This design was run with a modified .lib file in place of the original IHP SG13G2 PDK's. Gate delays, capacitances and power were changed (see the excerpt below), so these are not the results of the original IHP SG13G2. The PDK's .lef, .gds and wire RC files are unchanged.

### src/rtl/volume_dispenser.sv
// Digit-entry volume dispenser: builds a decimal amount from switch presses,
// then opens the valve for amount*CYCLES_PER_ML cycles with pause/resume/cancel.
module volume_dispenser #(
  parameter int CLOCK_PERIOD_NS = 20,
  parameter int NS_PER_ML       = 1000000,
  parameter int MAX_DIGITS      = 4,
  parameter int SWITCH_COUNT    = 10,
  localparam int CYCLES_PER_ML  = NS_PER_ML / CLOCK_PERIOD_NS,
  localparam int AMOUNT_WIDTH   = $clog2(10**MAX_DIGITS)
) (
  input  logic                    clock,
  input  logic                    reset,
  input  logic [SWITCH_COUNT-1:0] switches,
  input  logic                    button_add,
  input  logic                    button_ok,
  input  logic                    button_cancel,
  output logic [1:0]              current_state,
  output logic                    valve_open,
  output logic [AMOUNT_WIDTH-1:0] total_amount_in_ml,
  output logic [AMOUNT_WIDTH-1:0] remaining_ml,
  output logic                    done
);

  localparam int TICK_W = (CYCLES_PER_ML > 1) ? $clog2(CYCLES_PER_ML) : 1;
  localparam int CNT_W  = $clog2(MAX_DIGITS + 1);

  localparam logic [1:0] ST_READ     = 2'd0;
  localparam logic [1:0] ST_DISPENSE = 2'd1;
  localparam logic [1:0] ST_PAUSED   = 2'd2;

  if (CYCLES_PER_ML < 1 || CYCLES_PER_ML * CLOCK_PERIOD_NS != NS_PER_ML) begin : g_bad_rate
    $error("NS_PER_ML must be a non-zero exact multiple of CLOCK_PERIOD_NS");
  end
  if (SWITCH_COUNT > 10 || SWITCH_COUNT < 1) begin : g_bad_switches
    $error("SWITCH_COUNT must be in 1..10");
  end

  logic [1:0]              r_state;
  logic                    r_valve;
  logic                    r_done;
  logic [AMOUNT_WIDTH-1:0] r_amount;
  logic [AMOUNT_WIDTH-1:0] r_remaining;
  logic [CNT_W-1:0]        r_count;
  logic [TICK_W-1:0]       r_tick;

  logic [3:0]              w_digit;
  logic                    w_any_switch;
  logic                    w_accept_digit;
  logic                    w_wrap;

  // Lowest-index set switch wins, so scan from the top down.
  always_comb begin
    w_digit = 4'd0;
    for (int i = SWITCH_COUNT - 1; i >= 0; i--) begin
      if (switches[i]) w_digit = 4'(i);
    end
  end

  assign w_any_switch   = |switches;
  assign w_accept_digit = w_any_switch && (r_count < CNT_W'(MAX_DIGITS)) &&
                          !((r_amount == '0) && (w_digit == 4'd0));
  assign w_wrap         = (r_tick == TICK_W'(CYCLES_PER_ML - 1));

  always_ff @(posedge clock) begin
    if (reset) begin
      r_state     <= ST_READ;
      r_valve     <= 1'b0;
      r_done      <= 1'b0;
      r_amount    <= '0;
      r_remaining <= '0;
      r_count     <= '0;
      r_tick      <= '0;
    end else begin
      r_done <= 1'b0;
      case (r_state)
        ST_READ: begin
          if (button_cancel) begin
            r_amount <= '0;
            r_count  <= '0;
          end else if (button_ok) begin
            if (r_amount != '0) begin
              r_state     <= ST_DISPENSE;
              r_valve     <= 1'b1;
              r_remaining <= r_amount;
              r_tick      <= '0;
            end
          end else if (button_add && w_accept_digit) begin
            r_amount <= AMOUNT_WIDTH'(r_amount * AMOUNT_WIDTH'(10) + AMOUNT_WIDTH'(w_digit));
            r_count  <= r_count + CNT_W'(1);
          end
        end
        ST_DISPENSE: begin
          if (button_cancel) begin
            r_state     <= ST_READ;
            r_valve     <= 1'b0;
            r_amount    <= '0;
            r_remaining <= '0;
            r_count     <= '0;
            r_tick      <= '0;
          end else if (w_wrap && (r_remaining == AMOUNT_WIDTH'(1))) begin
            // Completion takes precedence over a coincident pause request.
            r_state     <= ST_READ;
            r_valve     <= 1'b0;
            r_done      <= 1'b1;
            r_amount    <= '0;
            r_remaining <= '0;
            r_count     <= '0;
            r_tick      <= '0;
          end else begin
            r_tick <= w_wrap ? '0 : r_tick + TICK_W'(1);
            if (w_wrap) r_remaining <= r_remaining - AMOUNT_WIDTH'(1);
            if (button_ok) begin
              r_state <= ST_PAUSED;
              r_valve <= 1'b0;
            end
          end
        end
        ST_PAUSED: begin
          if (button_cancel) begin
            r_state     <= ST_READ;
            r_amount    <= '0;
            r_remaining <= '0;
            r_count     <= '0;
            r_tick      <= '0;
          end else if (button_ok) begin
            r_state <= ST_DISPENSE;
            r_valve <= 1'b1;
          end
        end
        default: begin
          r_state <= ST_READ;
          r_valve <= 1'b0;
        end
      endcase
    end
  end

  assign current_state      = r_state;
  assign valve_open         = r_valve;
  assign total_amount_in_ml = r_amount;
  assign remaining_ml       = r_remaining;
  assign done               = r_done;

endmodule

### config.mk
export PLATFORM = ihp-sg13g2
export DESIGN_NAME = volume_dispenser
export DESIGN_NICKNAME = d
export VERILOG_FILES = /design/src/rtl/volume_dispenser.sv
export SDC_FILE = /design/constraint.sdc
export NUM_CORES = 1
export LEC_CHECK = 0
export ABC_AREA = 1
export BUFFER_PORTS_ARGS = -buffer_cell sg13g2_buf_2
export CORE_ASPECT_RATIO = 1.2
export CORE_MARGIN = 24
export CORE_UTILIZATION = 45
export CTS_BUF_LIST = sg13g2_buf_4 sg13g2_buf_8
export CTS_CLUSTER_DIAMETER = 60
export DETAILED_ROUTE_END_ITERATION = 8
export LIB_FILES = /design/modified/sg13g2_stdcell_typ_1p20V_25C.lib
export SYNTH_ARGS = -nofsm -noshare
export SYNTH_HDL_FRONTEND = slang
export SYNTH_SLANG_ARGS = --single-unit
### constraint.sdc
create_clock -name clock -period 1.1 [get_ports clock]
set_input_delay 0.11 -clock clock [delete_from_list [all_inputs] [get_ports clock]]
set_output_delay 0.11 -clock clock [all_outputs]
set_load 0.005 [all_outputs]
### ihp-sg13g2_excerpts/config.mk
# From ihp-sg13g2/config.mk (excerpt)
# A value set with ?= is a default, which the design's own settings replace.
export DONT_USE_CELLS += \
sg13g2_lgcp_1 \
sg13g2_sighold \
sg13g2_slgcp_1 \
sg13g2_dfrbp_2
export MIN_ROUTING_LAYER    ?= Metal2
export MAX_ROUTING_LAYER    ?= Metal5
### ihp-sg13g2_excerpts/tech.lef
# From ihp-sg13g2/lef/sg13g2_tech.lef (excerpt)
LAYER Metal2
  TYPE ROUTING ;
  DIRECTION VERTICAL ;
  PITCH 0.48 ;
  WIDTH 0.20 ;
END Metal2
LAYER Metal3
  TYPE ROUTING ;
  DIRECTION HORIZONTAL ;
  PITCH 0.42 ;
  WIDTH 0.20 ;
END Metal3
LAYER Metal4
  TYPE ROUTING ;
  DIRECTION VERTICAL ;
  PITCH 0.48 ;
  WIDTH 0.20 ;
END Metal4
LAYER Metal5
  TYPE ROUTING ;
  DIRECTION HORIZONTAL ;
  PITCH 0.42 ;
  WIDTH 0.20 ;
END Metal5
# From ihp-sg13g2/lef/sg13g2_stdcell.lef (excerpt)
SITE CoreSite
  CLASS CORE ;
  SIZE 0.48 BY 3.78 ;
END CoreSite
### ihp-sg13g2_excerpts/setRC.tcl
# From ihp-sg13g2/setRC.tcl (excerpt)
# kohm/um and pF/um, for estimates until the routed wires are extracted.
set_layer_rc -layer Metal2 -resistance 2.53519E-03 -capacitance 1.69121E-04
set_layer_rc -layer Metal3 -resistance 1.54329E-03 -capacitance 1.82832E-04
set_layer_rc -layer Metal4 -resistance 6.31424E-04 -capacitance 1.66454E-04
set_layer_rc -layer Metal5 -resistance 6.84051E-04 -capacitance 8.57431E-05
set_wire_rc -signal -resistance 2.07259E-03 -capacitance 1.73072E-04
set_wire_rc -clock -resistance 2.48603E-03 -capacitance 1.44812E-04
### ihp-sg13g2_excerpts/modified/cells.lib
/* Modified .lib (not the original IHP SG13G2 values) */
/* An excerpt, not the whole library; the values are the modified ones that the flow read. It holds,
   for a selection of cell families, the type with the most instances after synthesis of run 1. It
   also covers part of the worst setup path after layout of run 1. Delay tables are given for some
   arcs of that path, cut to the rows and columns near its slews and loads. Of an arc's conditions,
   only those that set its delay on the path are kept. The other tables are samples, cut to their
   first index points. Other cells, attributes and tables are omitted. */
/* /design/modified/sg13g2_stdcell_typ_1p20V_25C.lib (modified) */
library (sg13g2_stdcell_typ_1p20V_25C) {
  delay_model : table_lookup;
  capacitive_load_unit (1,pf);
  leakage_power_unit : "1pW";
  time_unit : "1ns";
  voltage_unit : "1V";
  input_threshold_pct_fall : 50;
  input_threshold_pct_rise : 50;
  nom_voltage : 1.2;
  output_threshold_pct_fall : 50;
  output_threshold_pct_rise : 50;
  slew_lower_threshold_pct_fall : 20;
  slew_lower_threshold_pct_rise : 20;
  slew_upper_threshold_pct_fall : 80;
  slew_upper_threshold_pct_rise : 80;
  power_lut_template (POWER_7x7ds1) {
    variable_1 : input_transition_time;
    variable_2 : total_output_net_capacitance;
  }
  lu_table_template (TIMING_DELAY_7x7ds1) {
    variable_1 : input_net_transition;
    variable_2 : total_output_net_capacitance;
  }
  power_lut_template (passive_POWER_7x1ds1) {
    variable_1 : input_transition_time;
  }
  cell (sg13g2_a21o_1) {
    area : 12.7008;
    pin (X) {
      direction : "output";
      function : "((A1*A2)+B1)";
      timing () {
        related_pin : "A1";
        timing_sense : positive_unate;
        timing_type : combinational;
        when : "!B1";
        cell_rise (TIMING_DELAY_7x7ds1) {
          index_1 ("0.0186, 0.0966, 0.174");
          index_2 ("0.001, 0.0234, 0.039");
          values ( \
            "0.0476535, 0.0893614, 0.115329", \
            "0.0688194, 0.110601, 0.136556", \
            "0.0838195, 0.126264, 0.152239" \
          );
        }
      }
    }
    pin (A1) {
      direction : "input";
      capacitance : 0.00266323;
      rise_capacitance : 0.00265578;
      fall_capacitance : 0.00267069;
    }
    pin (A2) {
      direction : "input";
      capacitance : 0.00275119;
      rise_capacitance : 0.00279436;
      fall_capacitance : 0.00270801;
    }
    pin (B1) {
      direction : "input";
      capacitance : 0.002579;
      rise_capacitance : 0.00264204;
      fall_capacitance : 0.00251596;
    }
  }
  cell (sg13g2_a21oi_1) {
    area : 9.072;
    cell_leakage_power : 53.8042;
    pin (Y) {
      direction : "output";
      function : "!((A1*A2)+B1)";
      internal_power () {
        related_pin : "B1";
        rise_power (POWER_7x7ds1) {
          index_1 ("0.0186, 0.0966, 0.174");
          index_2 ("0.001, 0.0234, 0.039");
          values ( \
            "0.00319693, 0.00383479, 0.00377594", \
            "0.00311219, 0.00348001, 0.00354848", \
            "0.00333172, 0.00337089, 0.00345571" \
          );
        }
      }
    }
    pin (A1) {
      direction : "input";
      capacitance : 0.00295364;
      rise_capacitance : 0.0029262;
      fall_capacitance : 0.00298108;
    }
    pin (A2) {
      direction : "input";
      capacitance : 0.0029885;
      rise_capacitance : 0.0030339;
      fall_capacitance : 0.0029431;
    }
    pin (B1) {
      direction : "input";
      capacitance : 0.00282072;
      rise_capacitance : 0.00288982;
      fall_capacitance : 0.00275163;
    }
  }
  cell (sg13g2_and2_1) {
    area : 9.072;
    cell_leakage_power : 63.3006;
    pin (X) {
      direction : "output";
      function : "(A*B)";
    }
    pin (A) {
      direction : "input";
      capacitance : 0.00239001;
      rise_capacitance : 0.00239171;
      fall_capacitance : 0.0023883;
    }
    pin (B) {
      direction : "input";
      capacitance : 0.00238395;
      rise_capacitance : 0.00243413;
      fall_capacitance : 0.00233378;
    }
  }
  cell (sg13g2_and2_2) {
    area : 10.8864;
    pin (X) {
      direction : "output";
      function : "(A*B)";
      timing () {
        related_pin : "B";
        timing_sense : positive_unate;
        timing_type : combinational;
        cell_rise (TIMING_DELAY_7x7ds1) {
          index_1 ("0.0966, 0.174");
          index_2 ("0.001, 0.0468");
          values ( \
            "0.0947889, 0.156837", \
            "0.11424, 0.177675" \
          );
        }
      }
    }
    pin (A) {
      direction : "input";
      capacitance : 0.00238632;
      rise_capacitance : 0.00239008;
      fall_capacitance : 0.00238255;
    }
    pin (B) {
      direction : "input";
      capacitance : 0.00240003;
      rise_capacitance : 0.00245473;
      fall_capacitance : 0.00234533;
    }
  }
  cell (sg13g2_buf_1) {
    area : 7.2576;
    cell_leakage_power : 78.3251;
    pin (X) {
      direction : "output";
      function : "A";
    }
    pin (A) {
      direction : "input";
      capacitance : 0.00251236;
      rise_capacitance : 0.00254493;
      fall_capacitance : 0.0024798;
    }
  }
  cell (sg13g2_buf_2) {
    area : 9.072;
    pin (X) {
      direction : "output";
      function : "A";
      timing () {
        related_pin : "A";
        timing_sense : positive_unate;
        timing_type : combinational;
        cell_fall (TIMING_DELAY_7x7ds1) {
          index_1 ("0.0186, 0.0966");
          index_2 ("0.001, 0.0468");
          values ( \
            "0.0415124, 0.0833462", \
            "0.0661835, 0.108901" \
          );
        }
      }
    }
    pin (A) {
      direction : "input";
      capacitance : 0.00290738;
      rise_capacitance : 0.00295593;
      fall_capacitance : 0.00285883;
    }
  }
  cell (sg13g2_dfrbpq_1) {
    area : 48.9888;
    cell_leakage_power : 336.941;
    pin (Q) {
      direction : "output";
      function : "IQ";
      timing () {
        related_pin : "CLK";
        timing_sense : non_unate;
        timing_type : rising_edge;
        cell_fall (TIMING_DELAY_7x7ds1) {
          index_1 ("0.0186, 0.0966");
          index_2 ("0.001, 0.0234, 0.039");
          values ( \
            "0.0941138, 0.127562, 0.148676", \
            "0.117055, 0.15058, 0.171778" \
          );
        }
      }
    }
    pin (CLK) {
      direction : "input";
      capacitance : 0.00210496;
      rise_capacitance : 0.00225671;
      fall_capacitance : 0.00192791;
      internal_power () {
        rise_power (passive_POWER_7x1ds1) {
          index_1 ("0.0186, 0.0966, 0.174");
          values ( \
            "0.0148027, 0.0142851, 0.0143204" \
          );
        }
      }
    }
    pin (D) {
      direction : "input";
      capacitance : 0.00107891;
      rise_capacitance : 0.00107124;
      fall_capacitance : 0.00108659;
    }
    pin (RESET_B) {
      direction : "input";
      capacitance : 0.00386586;
      rise_capacitance : 0.00387341;
      fall_capacitance : 0.00385957;
    }
    ff (IQ,IQN) {
      clear : "RESET_B'";
      clocked_on : "CLK";
      next_state : "D";
    }
  }
  cell (sg13g2_inv_1) {
    area : 5.4432;
    cell_leakage_power : 25.8313;
    pin (Y) {
      direction : "output";
      function : "!(A)";
      timing () {
        related_pin : "A";
        timing_sense : negative_unate;
        timing_type : combinational;
        cell_rise (TIMING_DELAY_7x7ds1) {
          index_1 ("0.0186, 0.0966");
          index_2 ("0.001, 0.0234, 0.039");
          values ( \
            "0.0220042, 0.0908397, 0.137107", \
            "0.0426217, 0.136296, 0.184406" \
          );
        }
      }
    }
    pin (A) {
      direction : "input";
      capacitance : 0.0025807;
      rise_capacitance : 0.00262728;
      fall_capacitance : 0.00253414;
    }
  }
  cell (sg13g2_nand2_1) {
    area : 7.2576;
    cell_leakage_power : 38.9979;
    pin (Y) {
      direction : "output";
      function : "!(A*B)";
      timing () {
        related_pin : "A";
        timing_sense : negative_unate;
        timing_type : combinational;
        cell_fall (TIMING_DELAY_7x7ds1) {
          index_1 ("0.0186, 0.0966");
          index_2 ("0.001, 0.0234, 0.039");
          values ( \
            "0.0183911, 0.0757266, 0.114609", \
            "0.032288, 0.101015, 0.140408" \
          );
        }
      }
      internal_power () {
        related_pin : "B";
        rise_power (POWER_7x7ds1) {
          index_1 ("0.0186, 0.0966");
          index_2 ("0.001, 0.0234");
          values ( \
            "0.00178388, 0.0019188", \
            "0.00164437, 0.00179431" \
          );
        }
      }
    }
    pin (A) {
      direction : "input";
      capacitance : 0.00242418;
      rise_capacitance : 0.00245922;
      fall_capacitance : 0.00238914;
    }
    pin (B) {
      direction : "input";
      capacitance : 0.00250162;
      rise_capacitance : 0.00260067;
      fall_capacitance : 0.00240257;
    }
  }
  cell (sg13g2_nor2_1) {
    area : 7.2576;
    cell_leakage_power : 58.0465;
    pin (Y) {
      direction : "output";
      function : "!(A+B)";
    }
    pin (A) {
      direction : "input";
      capacitance : 0.00297987;
      rise_capacitance : 0.00295194;
      fall_capacitance : 0.0030078;
    }
    pin (B) {
      direction : "input";
      capacitance : 0.00286068;
      rise_capacitance : 0.00293291;
      fall_capacitance : 0.00278843;
    }
  }
  cell (sg13g2_nor3_2) {
    area : 16.3296;
    pin (Y) {
      direction : "output";
      function : "!(A+B+C)";
      timing () {
        related_pin : "A";
        timing_sense : negative_unate;
        timing_type : combinational;
        cell_rise (TIMING_DELAY_7x7ds1) {
          index_1 ("0.0186, 0.0966");
          index_2 ("0.001, 0.0468, 0.078");
          values ( \
            "0.0586491, 0.230591, 0.345936", \
            "0.0797079, 0.253572, 0.369335" \
          );
        }
      }
    }
    pin (A) {
      direction : "input";
      capacitance : 0.0056445;
      rise_capacitance : 0.00558003;
      fall_capacitance : 0.00570896;
    }
    pin (B) {
      direction : "input";
      capacitance : 0.00563676;
      rise_capacitance : 0.00563515;
      fall_capacitance : 0.00563837;
    }
    pin (C) {
      direction : "input";
      capacitance : 0.00546041;
      rise_capacitance : 0.00562829;
      fall_capacitance : 0.00529253;
    }
  }
  cell (sg13g2_o21ai_1) {
    area : 9.072;
    cell_leakage_power : 58.2544;
    pin (Y) {
      direction : "output";
      function : "!((A1+A2)*B1)";
      timing () {
        related_pin : "A1";
        timing_sense : negative_unate;
        timing_type : combinational;
        cell_rise (TIMING_DELAY_7x7ds1) {
          index_1 ("0.0186, 0.0966");
          index_2 ("0.001, 0.0234, 0.039");
          values ( \
            "0.0594889, 0.199028, 0.294576", \
            "0.08486, 0.227868, 0.323668" \
          );
        }
      }
    }
    pin (A1) {
      direction : "input";
      capacitance : 0.00269724;
      rise_capacitance : 0.00277134;
      fall_capacitance : 0.00262314;
    }
    pin (A2) {
      direction : "input";
      capacitance : 0.00267248;
      rise_capacitance : 0.00282203;
      fall_capacitance : 0.00252293;
    }
    pin (B1) {
      direction : "input";
      capacitance : 0.0025677;
      rise_capacitance : 0.0026397;
      fall_capacitance : 0.00249571;
    }
  }
  cell (sg13g2_tiehi) {
    area : 7.2576;
    cell_leakage_power : 23.8071;
    pin (L_HI) {
      direction : "output";
      function : "1";
    }
  }
  cell (sg13g2_xnor2_1) {
    area : 14.5152;
    cell_leakage_power : 114.913;
    pin (Y) {
      direction : "output";
      function : "!(A^B)";
      timing () {
        related_pin : "A";
        timing_sense : non_unate;
        timing_type : combinational;
        cell_rise (TIMING_DELAY_7x7ds1) {
          index_1 ("0.0186, 0.0966");
          index_2 ("0.001, 0.0234");
          values ( \
            "0.0592917, 0.203192", \
            "0.0893122, 0.238255" \
          );
        }
      }
    }
    pin (A) {
      direction : "input";
      capacitance : 0.00590288;
      rise_capacitance : 0.00593773;
      fall_capacitance : 0.00586803;
    }
    pin (B) {
      direction : "input";
      capacitance : 0.00534273;
      rise_capacitance : 0.00536509;
      fall_capacitance : 0.00532036;
    }
  }
}
# results with the modified .lib
# ---- The excerpt's cells in the synthesized netlist of run 1
# lib_cell count total_area_um2
set synth_cells_by_type {}
lappend synth_cells_by_type {nand2_1 109 791.1}
lappend synth_cells_by_type {inv_1 66 359.3}
lappend synth_cells_by_type {a21oi_1 53 480.8}
lappend synth_cells_by_type {dfrbpq_1 51 2498.4}
lappend synth_cells_by_type {nor2_1 29 210.5}
lappend synth_cells_by_type {o21ai_1 28 254.0}
lappend synth_cells_by_type {buf_1 9 65.3}
lappend synth_cells_by_type {xnor2_1 8 116.1}
lappend synth_cells_by_type {a21o_1 5 63.5}
lappend synth_cells_by_type {and2_1 5 45.4}
lappend synth_cells_by_type {buf_2 4 36.3}
lappend synth_cells_by_type {nor3_2 1 16.3}
lappend synth_cells_by_type {tiehi 1 7.3}
lappend synth_cells_by_type {{types not in the excerpt (19)} 159 1607.3}
lappend synth_cells_by_type {total 528 6551.6}

# ---- Slew, load and delay along the final worst setup path of run 1
# Loads are pin plus wire capacitance. Wire resistance can move a delay away from a plain table lookup.
dict set report layout_launch {
  kind {register to register}
  launch_clock_arrival_ns 0.1508
}
# lib_cell arc edges wire_delay_in_ns input_slew_ns fanout load_cap_pF arc_delay_ns t_out_ns
set layout_path_arcs {}
lappend layout_path_arcs {dfrbpq_1 CLK->Q rise->fall 0.0000 0.0291 2 0.0060 0.1047 0.2555}
lappend layout_path_arcs {buf_2 A->X fall->fall 0.0000 0.0170 5 0.0334 0.0704 0.3259}
lappend layout_path_arcs {nor3_2 A->Y fall->rise 0.0002 0.0428 3 0.0150 0.1178 0.4439}
lappend layout_path_arcs {and2_2 B->X rise->rise 0.0003 0.1060 2 0.0059 0.1038 0.5480}
lappend layout_path_arcs {nand2_1 A->Y rise->fall 0.0000 0.0257 2 0.0121 0.0486 0.5966}
lappend layout_path_arcs {nor2_2 A->Y fall->rise 0.0000 0.0494 3 0.0127 0.0713 0.6680}
lappend layout_path_arcs {nand3_1 A->Y rise->fall 0.0001 0.0607 2 0.0102 0.0708 0.7390}
lappend layout_path_arcs {nor2_2 B->Y fall->rise 0.0001 0.0662 2 0.0066 0.0526 0.7916}
lappend layout_path_arcs {nand2b_1 B->Y rise->fall 0.0001 0.0436 2 0.0058 0.0406 0.8323}
lappend layout_path_arcs {nand2b_1 A_N->Y fall->fall 0.0001 0.0296 3 0.0148 0.0770 0.9093}
lappend layout_path_arcs {nor2_2 B->Y fall->rise 0.0001 0.0591 2 0.0069 0.0517 0.9611}
lappend layout_path_arcs {nand2b_1 A_N->Y rise->rise 0.0000 0.0435 1 0.0054 0.0462 1.0074}
lappend layout_path_arcs {a21o_1 A1->X rise->rise 0.0001 0.0241 1 0.0076 0.0614 1.0688}
lappend layout_path_arcs {a21oi_1 A1->Y rise->fall 0.0001 0.0263 1 0.0044 0.0335 1.1024}
dict set report layout_capture {
  arrival_time_ns 1.1025
  t_required_ns 1.1823
  slack_ns 0.0798
}

# results with the modified .lib
==> out/qor.yml, run 1 <==
run_status:
  outcome: "completed"
sta:
  rsz0062_at_grt: "yes"
  finalCriticalPeriod_ns: 1.020
  drv_fanout: 0
  finalSetupViolCount: 0
  clock_skew_ns: 0.002400
  hold_viol: 0
  slew_headroom_pct: 93.64
  fin_crit_sh_pct: 92.74
  fmax_mhz: 980.2
  worstMarginPinSlew_ns: 0.1594
  slew_viol_final: 0
final_layout:
  fin_area_mm2: 0.008002
  n_antenna_cell: 0
  final_common_cell: "nand2_1"
  drive_gt1_share_pct: 17.95
  multi_input_area_mm2: 0.003527
  area_delta_synth_final_pct: 22.13
  nets: 703
  post_layout_nonfiller_instances: 691
  seqCellArea_mm2: 0.002511
  mostFrequentLayoutCells: "nand2_1 (107), inv_1 (66), buf_1 (55)"
  finalCoreUtilization_pct: 56.64
  n_fill_cell: 884
clock_network:
  cts_max_path_buffers: 2
  ctsHoldBuffers: 0
  clock_sinks: 51
  tritoncts.num_buffers: 9
  clockRootBuffer: "buf_4"
  clk_pin_slew_worst_paths_ns: 0.03
  cts_tree: "done"
  clk_latency_ns: 0.15
  h-tree-depth: 3
route:
  vias: 3762
  wl_um: 14260
  drc: 0
  drt-initial-drc-count: 203
  wire_per_inst_um: 20.64
  via_per_inst: 5.444
  drtAntennaViolNets: 0
  drtPass1Iterations: 4
synth:
  synthSimpleGateAreaFrac_pct: 35.39
  ys_types: 32
  syn_area_mm2: 0.006552
  synth_comb_area_leader: "simple AND/OR/NAND/NOR gates"
  yosysWarnings: 1
  syn_inst: 528
  ys_ff_latch: 51
  avgSynthCellArea_um2: 12.41
  muxShareOfSynthArea_pct: 0
  synth_compound_area_share_pct: 14.51
  synth_xor_area_share_pct: 3.102
  yosysSeqAreaShare_pct: 38.13
critical_path:
  worstSetupEndpointType: "register"
  cp_max_fo: 5
  slowest_delay_ns: 0.12
  crit_arrival_ns: 1.10
  crit_slowest_cell: "nor3_2"
  path_buf_inv: 1
  crit_family: "simple AND/OR/NAND/NOR gates"
  cp_cell_sequence: "buf_2, nor3_2, and2_2, nand2_1, nor2_2, nand3_1, nor2_2, nand2b_1, nand2b_1, nor2_2, nand2b_1, a21o_1, a21oi_1"
  worstPathRequired_ns: 1.18
  worst-setup-path-type: "register to register"
  startpoint_type: "register"
die:
  die_h_um: 180.2
  die_w_um: 158.2
  nWellTaps: 0
  initial_core_util_pct: 46.38
  dieArea_mm2: 0.02850
  row_count: 34
  boundaryPins: 47
  core_mm2: 0.01413
power:
  totalPowerFinal_uw: 6947
  cellPowerDensity_mw_per_mm2: 868.1
  power_leakage_uw: 0.1820
  ir_drop_v: 0.01195
placement:
  placed_area_mm2: 0.007644
  dp_cells: 662
  dp_hpwl_um: 11610
  numPortBuffers: 46
  globalplace.congestion: 0.4749
global_routing:
  grt_max_degree: 9
  grt_util_metal3_pct: 9.645
  track_usage_pct: 6.718
  use_metal4_pct: 0.06180
  antenna_found_initial: 0
  grtUsagemetal2_pct: 17.92
  grt_pass1_vias: 3561
  grt_overflow: 0
  grt_busiest_layer: "Metal2"
  grt_pass1_wl_um: 22100
job:
  drv_cap: 0
worst_hold_path:
  hp-class: "input port to register"
[cell usage after synthesis (all sizes together)]
library cell / instances / area share [%]
a21o: 5 / 0.97
a21oi: 56 / 8.0
a221oi: 3 / 0.66
a22oi: 6 / 0.99
and2: 5 / 0.69
and3: 2 / 0.39
buf: 14 / 1.8
dfrbpq: 51 / 38
inv: 78 / 7.0
nand2: 113 / 13
nand2b: 26 / 3.8
nand3: 44 / 6.1
nand3b: 5 / 0.97
nand4: 9 / 1.5
nor2: 37 / 4.5
nor2b: 8 / 1.3
nor3: 18 / 2.6
nor4: 5 / 0.83
o21ai: 28 / 3.9
tiehi: 1 / 0.11
xnor2: 8 / 1.8
xor2: 6 / 1.3
[final cells by class]
| cell class | count | area share (%) |
|---|---|---|
| flip-flops and latches | 51 | 31.38 |
| inverters | 78 | 5.873 |
| tie cells | 51 | 4.626 |
| clock inverters | 5 | 0.3401 |
| multi-input cells | 384 | 44.08 |
| repair buffers | 113 | 12.06 |
| clock buffers | 9 | 1.633 |
[state kept, by name (all words and copies together) (netlist names)]
| signal | cells |
|---|---|
| done | 1 |
| total_amount_in_ml | 14 |
| remaining_ml | 14 |
| valve_open | 1 |
| current_state | 2 |
| r_count | 3 |
| r_tick | 16 |
[worst paths after layout]
path                                      from                             to  slack, ns  cells past startpoint
setup reg to reg  remaining_ml[0]$_SDFFE_PP0P_  remaining_ml[12]$_SDFFE_PP0P_       0.08                     13
hold reg to reg        r_count[2]$_SDFFE_PP0P_        r_count[2]$_SDFFE_PP0P_       0.17                      2
hold / removal                           reset        valve_open$_SDFFE_PP0P_       0.06                      2
setup / recovery  remaining_ml[0]$_SDFFE_PP0P_  remaining_ml[12]$_SDFFE_PP0P_       0.08                     13
[routing by layer]
metal	wire length [µm]	up-vias
Metal1	-	2043
Metal3	5552	79
Metal4	435	0
Metal5	0	-
Metal2	8273	1640
[through the flow]
stage,hold slack (ns),worst slack (ns),TNS [ns]
after floorplan,0.1603,0.1759,0
after global placement,0.1698,0.04212,0
after detailed placement,0.1713,0.0007135,0
after CTS,0.04955,0.009699,0
after global routing,0.04689,-0.01753,-0.06136
final,0.05724,0.07984,0
[report_power, final]
part / switching, µW / internal, µW / total (µW)
combinational: 1300 / 1010 / 2310
clock: 370 / 375 / 745
sequential: 110 / 3780 / 3890
total: 1780 / 5170 / 6950
[kinds of logic after synthesis]
group,Yosys count
AO/OA/AOI/OAI,98
AND/OR/NAND/NOR,272
XOR/XNOR,14
buffers and inverters,92
flip-flops,51
other,1
[timing repair]
action / CTS / global route
pin swaps: 1 / 11
setup buffers: 1 / 14
resized for setup: 0 / 28
setup endpoints to repair: 1 / 22
Power figures use the tool's default switching activity.
==> inputs of run 2 (changes only) <==
--- a/config.mk
+++ b/config.mk
@@ -14,6 +14,7 @@
 export CTS_CLUSTER_DIAMETER = 60
 export DETAILED_ROUTE_END_ITERATION = 8
 export LIB_FILES = /design/modified/sg13g2_stdcell_typ_1p20V_25C.lib
+export MAX_ROUTING_LAYER = Metal4
 export SYNTH_ARGS = -nofsm -noshare
 export SYNTH_HDL_FRONTEND = slang
 export SYNTH_SLANG_ARGS = --single-unit
==> constraint.sdc (replaced) <==
create_clock -name clock -period 1.1 [get_ports clock]
set_input_delay 0.11 -clock clock [delete_from_list [all_inputs] [get_ports clock]]
set_output_delay 0.11 -clock clock [all_outputs]
set_load 0.05 [all_outputs]
# results with the modified .lib
==> run 2 against run 1 <==
Effect of this change:
- sequential power about the same
- first-iteration DRC count fell by 1.5%
- global-route usage rose by 2.5 points
- design area decreased by 0.11%
- non-clock buffer count is 1 lower
- count of clock-buffer cells in the layout did not move
- utilization is 0.064 points lower
- critical path depth stayed put
- highest routed layer unchanged
==> out/qor.yml, run 2 (synthesis gave the netlist of run 1 again) <==
run_status:
  outcome: "completed"
sta:
  finalSetupViolCount: 0  # unchanged
  worstMarginPinSlew_ns: 0.1652  # +0.005836 ns
  drv_fanout: 0  # unchanged
  rsz0062_at_grt: "yes"
  hold_viol: 0  # unchanged
  slew_headroom_pct: 93.41  # -0.23 points
  finalCriticalPeriod_ns: 1.023  # +0.003250 ns
  fin_ws_ns: 0.07659  # -0.003250 ns
  fmax_mhz: 977.1  # -0.32%
  fin_crit_sh_pct: 93.04  # +0.30 points
  hold-worst-slack_ns: 0.05452  # -0.002721 ns
  slew_viol_final: 0  # unchanged
  clock_skew_ns: 0.003025  # +0.0006254 ns
final_layout:
  largest_register_ff_count: 16  # unchanged
  drive_gt1_share_pct: 17.83  # -0.12 points
  mostFrequentLayoutCells: "nand2_1 (107), inv_1 (66), buf_1 (55)"
  post_layout_nonfiller_instances: 690  # -0.14%
  n_antenna_cell: 0  # unchanged
  final_common_cell: "nand2_1"
  largest-register: "r_tick"
  nets: 702  # -0.14%
  area_delta_synth_final_pct: 21.99
global_routing:
  grt_pass1_wl_um: 22090  # about the same
  track_usage_pct: 9.235  # +2.5 points
  antenna_found_initial: 0  # unchanged
  grt_pass1_vias: 3597  # +1.0%
  grt_overflow: 0  # unchanged
  grt_max_degree: 9  # unchanged
critical_path:
  startpoint_type: "register"
  slowest_delay_ns: 0.11  # about the same
  reg2regPathDepth: 13  # unchanged
  cp_cell_sequence: "buf_1, nor3_2, and2_2, nand2_1, nor2_2, nand3_1, nor2_2, nand2b_1, nand2b_1, nor2_2, nand2b_1, a21o_1, a21oi_1"
  cp_max_fo: 5  # unchanged
  crit_slowest_cell: "dfrbpq_1"
  worstSetupEndpointType: "register"
  worst-setup-path-type: "register to register"
  crit_arrival_ns: 1.11  # about the same
  worstPathRequired_ns: 1.18  # about the same
placement:
  globalplace.congestion: 0.5849  # +23%
  numPortBuffers: 46  # unchanged
  dp_slack_ns: 0.0007135  # unchanged
  dp_hpwl_um: 11610  # unchanged
  dp_cells: 662  # unchanged
clock_network:
  cts_tree: "done"
  clock_sinks: 51  # unchanged
  h-tree-depth: 3  # unchanged
  clk_pin_slew_worst_paths_ns: 0.03  # about the same
  clockRootBuffer: "buf_4"
  cts_max_path_buffers: 2  # unchanged
  clk_latency_ns: 0.15  # about the same
  tritoncts.num_buffers: 9  # unchanged
die:
  core_mm2: 0.01413  # unchanged
  nWellTaps: 0  # unchanged
  initial_core_util_pct: 46.38  # unchanged
  dieArea_mm2: 0.02850  # unchanged
  row_count: 34  # unchanged
  die_h_um: 180.2  # unchanged
  boundaryPins: 47  # unchanged
  die_w_um: 158.2  # unchanged
power:
  clock_power_share_pct: 10.4  # -0.3 points
  combPwrFrac_pct: 35.5  # +2.2 points
  p_sw_uw: 2029  # +14%
  ir_drop_v: 0.009579  # -20%
  power.internal_uw: 5168  # about the same
  power_leakage_uw: 0.1820  # about the same
  seqPwrFrac_pct: 54.1  # -1.9 points
  totalPowerFinal_uw: 7196  # +3.6%
  cellPowerDensity_mw_per_mm2: 900.4  # +3.7%
  swShare_pct: 28.19  # +2.6 points
route:
  wl_um: 14240  # -0.12%
  drc: 0  # unchanged
  drt-initial-drc-count: 200  # -1.5%
  drtPass1Iterations: 4  # unchanged
  wire_per_inst_um: 20.64  # about the same
  drtAntennaViolNets: 0  # unchanged
  via_per_inst: 5.451  # +0.12%
  vias: 3761  # -0.027%
job:
  drv_cap: 0  # unchanged
worst_hold_path:
  hp-class: "input port to register"
  holdPathStages: 2  # unchanged
run 2: changes by cell type in the layout (fill, tap and decap cells not counted):
cell / delta
buf_2: -1
run 2: per-layer routing:
layer   track usage, %  vias up  wire length (µm)
Metal1               -     2037                 -
Metal2           17.94     1640              8267
Metal3           9.620       84              5566
Metal4         0.06180        0               409
Metal5               -        -                 0
run 2: worst paths after layout:
path | from | endpoint | slack, ns
min | reset | valve_open$_SDFFE_PP0P_ | 0.05
max | remaining_ml[1]$_SDFFE_PP0P_ | remaining_ml[12]$_SDFFE_PP0P_ | 0.08
min reg2reg | r_count[2]$_SDFFE_PP0P_ | r_count[2]$_SDFFE_PP0P_ | 0.17
max reg2reg | remaining_ml[1]$_SDFFE_PP0P_ | remaining_ml[12]$_SDFFE_PP0P_ | 0.08
run 2: power groups by stage:
| stage | sequential, µW | combinational [µW] | clock, µW |
|---|---|---|---|
| 4_1_cts | 3880 | 2480 | 772 |
| 6_report | 3890 | 2560 | 749 |
| 3_3_place_gp | 3910 | 2420 | 0 |
| 5_1_grt | 3900 | 2820 | 838 |
| 2_1_floorplan | 4160 | 1340 | 0 |
| 3_5_place_dp | 3910 | 2460 | 0 |
run 2: timing repair:
item | in CTS | in global routing
pin swaps | 1 | 11
setup buffers | 1 | 13
hold buffers | 0 | 0
cloned | 0 | 0
gates resized for setup | 0 | 27
endpoints found under the setup margin | 1 | 23
run 2: cell type report:
type | count | area (µm²)
tie cells | 51 | 370.1
repair buffers | 112 | 956.2
clock buffers | 9 | 130.6
clock inverters | 5 | 27.22
flip-flops and latches | 51 | 2511
fillers | 886 | 6134
multi-input cells | 384 | 3527
inverters | 78 | 469.9
run 2: worst max-delay path, delay by kind of cell, from the launching register on:
family | cells | cell delay, ns
AND/OR/NAND/NOR | 10 | 0.67
flip-flops | 1 | 0.11
AO/OA/AOI/OAI | 2 | 0.09
buffers and inverters | 1 | 0.08
run 2: through the flow:
stage	TNS (ns)	utilization, %	cell area, µm²
5_1_grt	-0.06930	56.58	7992
3_5_place_dp	0	54.11	7644
2_1_floorplan	0	-	6915
3_3_place_gp	0	54.11	7644
4_1_cts	0	55.28	7809
6_report	0	56.58	7992
==> inputs of run 3 (changes only) <==
--- a/config.mk
+++ b/config.mk
@@ -5,7 +5,6 @@
 export SDC_FILE = /design/constraint.sdc
 export NUM_CORES = 1
 export LEC_CHECK = 0
-export ABC_AREA = 1
 export BUFFER_PORTS_ARGS = -buffer_cell sg13g2_buf_2
 export CORE_ASPECT_RATIO = 1.2
 export CORE_MARGIN = 24
@@ -15,6 +14,7 @@
 export DETAILED_ROUTE_END_ITERATION = 8
 export LIB_FILES = /design/modified/sg13g2_stdcell_typ_1p20V_25C.lib
 export MAX_ROUTING_LAYER = Metal4
+export PLACE_DENSITY = 0.69
 export SYNTH_ARGS = -nofsm -noshare
 export SYNTH_HDL_FRONTEND = slang
 export SYNTH_SLANG_ARGS = --single-unit
# results with the modified .lib
==> run 3 against run 2 <==
Effect of this change:
- via count is 28% higher
- critical endpoint is now total_amount_in_ml[12]$_SDFFE_PP0P_
- area after synthesis is 12% higher
- the run now ends with setup timing unresolved
- routed wire length is 25% higher
==> out/qor.yml, run 3 <==
placement:
  dp_hpwl_um: 14320  # +23%
  globalplace.congestion: 0.5806  # -0.74%
  dp_slack_ns: -0.1977  # -0.1984 ns
  numPortBuffers: 46  # unchanged
synth:
  ys_ff_latch: 51  # unchanged
  yosysSeqAreaShare_pct: 34.07  # -4.1 points
  yosys-top-cells-area: "dfrbpq_1 (34%), nor2_1 (7.2%), xnor2_1 (6.5%)"
  avgSynthCellArea_um2: 13.21  # +6.5%
  yosys.cell_count.top_type: "nor2_1"
  yosysWarnings: 1  # unchanged
  yosysTopAreaCellShare_pct: 34.07  # -4.1 points
  ys_top_cells_by_count: "nor2_1 (73), dfrbpq_1 (51), o21ai_1 (47), nand2_1 (44), a21oi_1 (37)"
  ys_types: 34  # +6.3%
  synth_top_area_cell: "dfrbpq_1"
  syn_inst: 555  # +5.1%
  syn_area_mm2: 0.007334  # +12%
  ys.flop_type: "dfrbpq_1"
global_routing:
  track_usage_pct: 10.67  # +1.4 points
  antenna_found_initial: 0  # unchanged
  grt_pass1_vias: 4582  # +27%
  grt_pass1_wl_um: 28400  # +29%
  grt_max_degree: 9  # unchanged
  grt_overflow: 0  # unchanged
sta:
  hold_viol: 0  # unchanged
  fmax_mhz: 776.6  # -21%
  hold-worst-slack_ns: 0.08773  # +0.03321 ns
  finalCriticalPeriod_ns: 1.288  # +0.2642 ns
  rsz0062_at_grt: "yes"
  worstMarginPinSlew_ns: 0.1838  # +0.01857 ns
  slew_headroom_pct: 92.67  # -0.74 points
  slew_viol_final: 0  # unchanged
  finalSetupViolCount: 17  # +17
  fin_crit_sh_pct: 117.1  # +24 points
  fin_ws_ns: -0.1877  # -0.2642 ns
  drv_fanout: 0  # unchanged
  clock_skew_ns: 0.004591  # +0.001566 ns
critical_path:
  crit_slowest_cell: "xor2_1"
  cp_cell_sequence: "xor2_1, buf_1, and2_1, a221oi_1, buf_1, o21ai_1, a221oi_1, xnor2_1, buf_2, nor3_2, xnor2_1, a22oi_1, nor2_2"
  r2r_start: "total_amount_in_ml[3]$_SDFFE_PP0P_"
  crit_family: "XOR/XNOR gates"
  cp_max_fo: 4  # -1
  worstPathRequired_ns: 1.19  # about the same
  worstSetupEndpointType: "register"
  setup.worst_path.start: "total_amount_in_ml[3]$_SDFFE_PP0P_"
  worst-setup-path-type: "register to register"
  startpoint_type: "register"
  slowest_delay_ns: 0.14  # +0.03 ns
  path_buf_inv: 3  # +2
  crit_arrival_ns: 1.37  # +0.26 ns
power:
  combPwrFrac_pct: 10.3  # -25 points
  clock_power_share_pct: 16.3  # +5.9 points
  p_sw_uw: 653.7  # -68%
  cellPowerDensity_mw_per_mm2: 472.7  # -48%
  seqPwrFrac_pct: 73.4  # +19 points
  ir_drop_v: 0.005723  # -40%
  swShare_pct: 14.05  # -14 points
  power.internal_uw: 3999  # -23%
  power_leakage_uw: 0.1984  # +9.0%
route:
  via_per_inst: 5.764  # +5.8%
  wl_metal4_um: 1030  # +150%
  wire_per_inst_um: 21.23  # +2.8%
  wl_metal3_um: 6661  # +20%
  drc: 0  # unchanged
  drt-initial-drc-count: 359  # +80%
  drtAntennaViolNets: 0  # unchanged
  drtPass1Iterations: 4  # unchanged
  wl_um: 17750  # +25%
  top_layer_used: "Metal4"
  vias: 4819  # +28%
  wl_metal2_um: 10060  # +22%
die:
  die_h_um: 187.8  # +4.3%
  die_w_um: 164.5  # +4.0%
  nWellTaps: 0  # unchanged
  row_count: 36  # +5.9%
  boundaryPins: 47  # unchanged
  core_mm2: 0.01581  # +12%
  initial_core_util_pct: 46.40  # about the same
  dieArea_mm2: 0.03091  # +8.5%
clock_network:
  clk_pin_slew_worst_paths_ns: 0.03  # about the same
  cts_max_path_buffers: 2  # unchanged
  clock_sinks: 51  # unchanged
  clockRootBuffer: "buf_4"
  cts_tree: "done"
  h-tree-depth: 3  # unchanged
  clk_latency_ns: 0.16  # about the same
  tritoncts.num_buffers: 9  # unchanged
  ctsHoldBuffers: 0  # unchanged
final_layout:
  largest_register_ff_count: 16  # unchanged
  n_fill_cell: 901  # +1.7%
  nets: 846  # +21%
  drive_gt1_share_pct: 17.11  # -0.72 points
  n_antenna_cell: 0  # unchanged
  mostFrequentLayoutCells: "buf_1 (161), buf_2 (78), nor2_1 (63)"
  area_delta_synth_final_pct: 34.22
  largest-register: "r_tick"
  final_common_cell: "buf_1"
worst_hold_path:
  min-delay-start: "button_ok"
  hp-class: "input port to register"
run_status:
  violations: "setup timing"
  outcome: "complete, but fails checks"
job:
  drv_cap: 0  # unchanged
[run 3: timing repair]
action	4_1_cts	5_1_grt
setup endpoints to repair	39	42
gates cloned	0	0
resized for setup	29	28
endpoints found under the hold margin	0	0
pin swaps	24	26
setup buffers	22	16
[run 3: path summary, 6_finish.rpt]
check	end	slack (ns)	cells past startpoint
min	current_state[0]$_SDFFE_PP0P_	0.09	3
max reg2reg	total_amount_in_ml[12]$_SDFFE_PP0P_	-0.19	13
max	total_amount_in_ml[12]$_SDFFE_PP0P_	-0.19	13
min reg2reg	r_count[2]$_SDFFE_PP0P_	0.19	2
[run 3: layout make-up]
class,instances,area [µm²],area share (%)
tie cells,51,370.1,3.760
inverters,26,148.8,1.512
multi-input cells,437,4442,45.12
clock inverters,7,38.10,0.3871
clock buffers,9,130.6,1.327
flip-flops and latches,51,2515,25.55
repair buffers,255,2199,22.34
[run 3: kinds of logic (layout without fill, tap and decap cells)]
| family | Yosys count | in the layout | share of synthesized area, % |
|---|---|---|---|
| buf+inv | 66 | 297 | 6.854 |
| compound gates | 130 | 130 | 17.93 |
| other cells | 1 | 51 | 0.09897 |
| xor+xnor | 47 | 47 | 9.304 |
| mux | 4 | 4 | 0.9897 |
| flops | 51 | 51 | 34.07 |
| simple gates | 256 | 256 | 30.76 |
[run 3: power groups by stage]
stage / registers (µW) / logic [µW] / clock network [µW]
floorplan: 3470 / 224 / 0
global placement: 3440 / 416 / 0
detailed placement: 3440 / 424 / 0
CTS: 3410 / 447 / 781
global route: 3410 / 524 / 863
finish: 3410 / 479 / 760
[run 3: per-stage QoR]
stage / TNS (ns) / instance area [µm²] / utilization (%) / total power, µW / std cells
after floorplan: -0.4390 / 7747 / - / 3693 / 605
after global placement: -2.067 / 9181 / 58.08 / 3859 / 789
after detailed placement: -2.640 / 9181 / 58.08 / 3868 / 789
after CTS: -0.9091 / 9667 / 61.16 / 4640 / 826
after global routing: -3.589 / 9843 / 62.27 / 4796 / 836
final: -1.497 / 9843 / 62.27 / 4653 / 836
[run 3: routing by layer]
| metal | global-route usage [%] | up-vias |
|---|---|---|
| Metal3 | 10.54 | 203 |
| Metal5 | - | - |
| Metal4 | 0.1707 | 0 |
| Metal1 | - | 2482 |
| Metal2 | 21.33 | 2134 |
[run 3: worst min-delay path: cells and delay by family]
family | cells | cell delay (ns)
AO/OA/AOI/OAI | 1 | 0.03
AND/OR/NAND/NOR | 1 | 0.03
buffers and inverters | 1 | 0.05
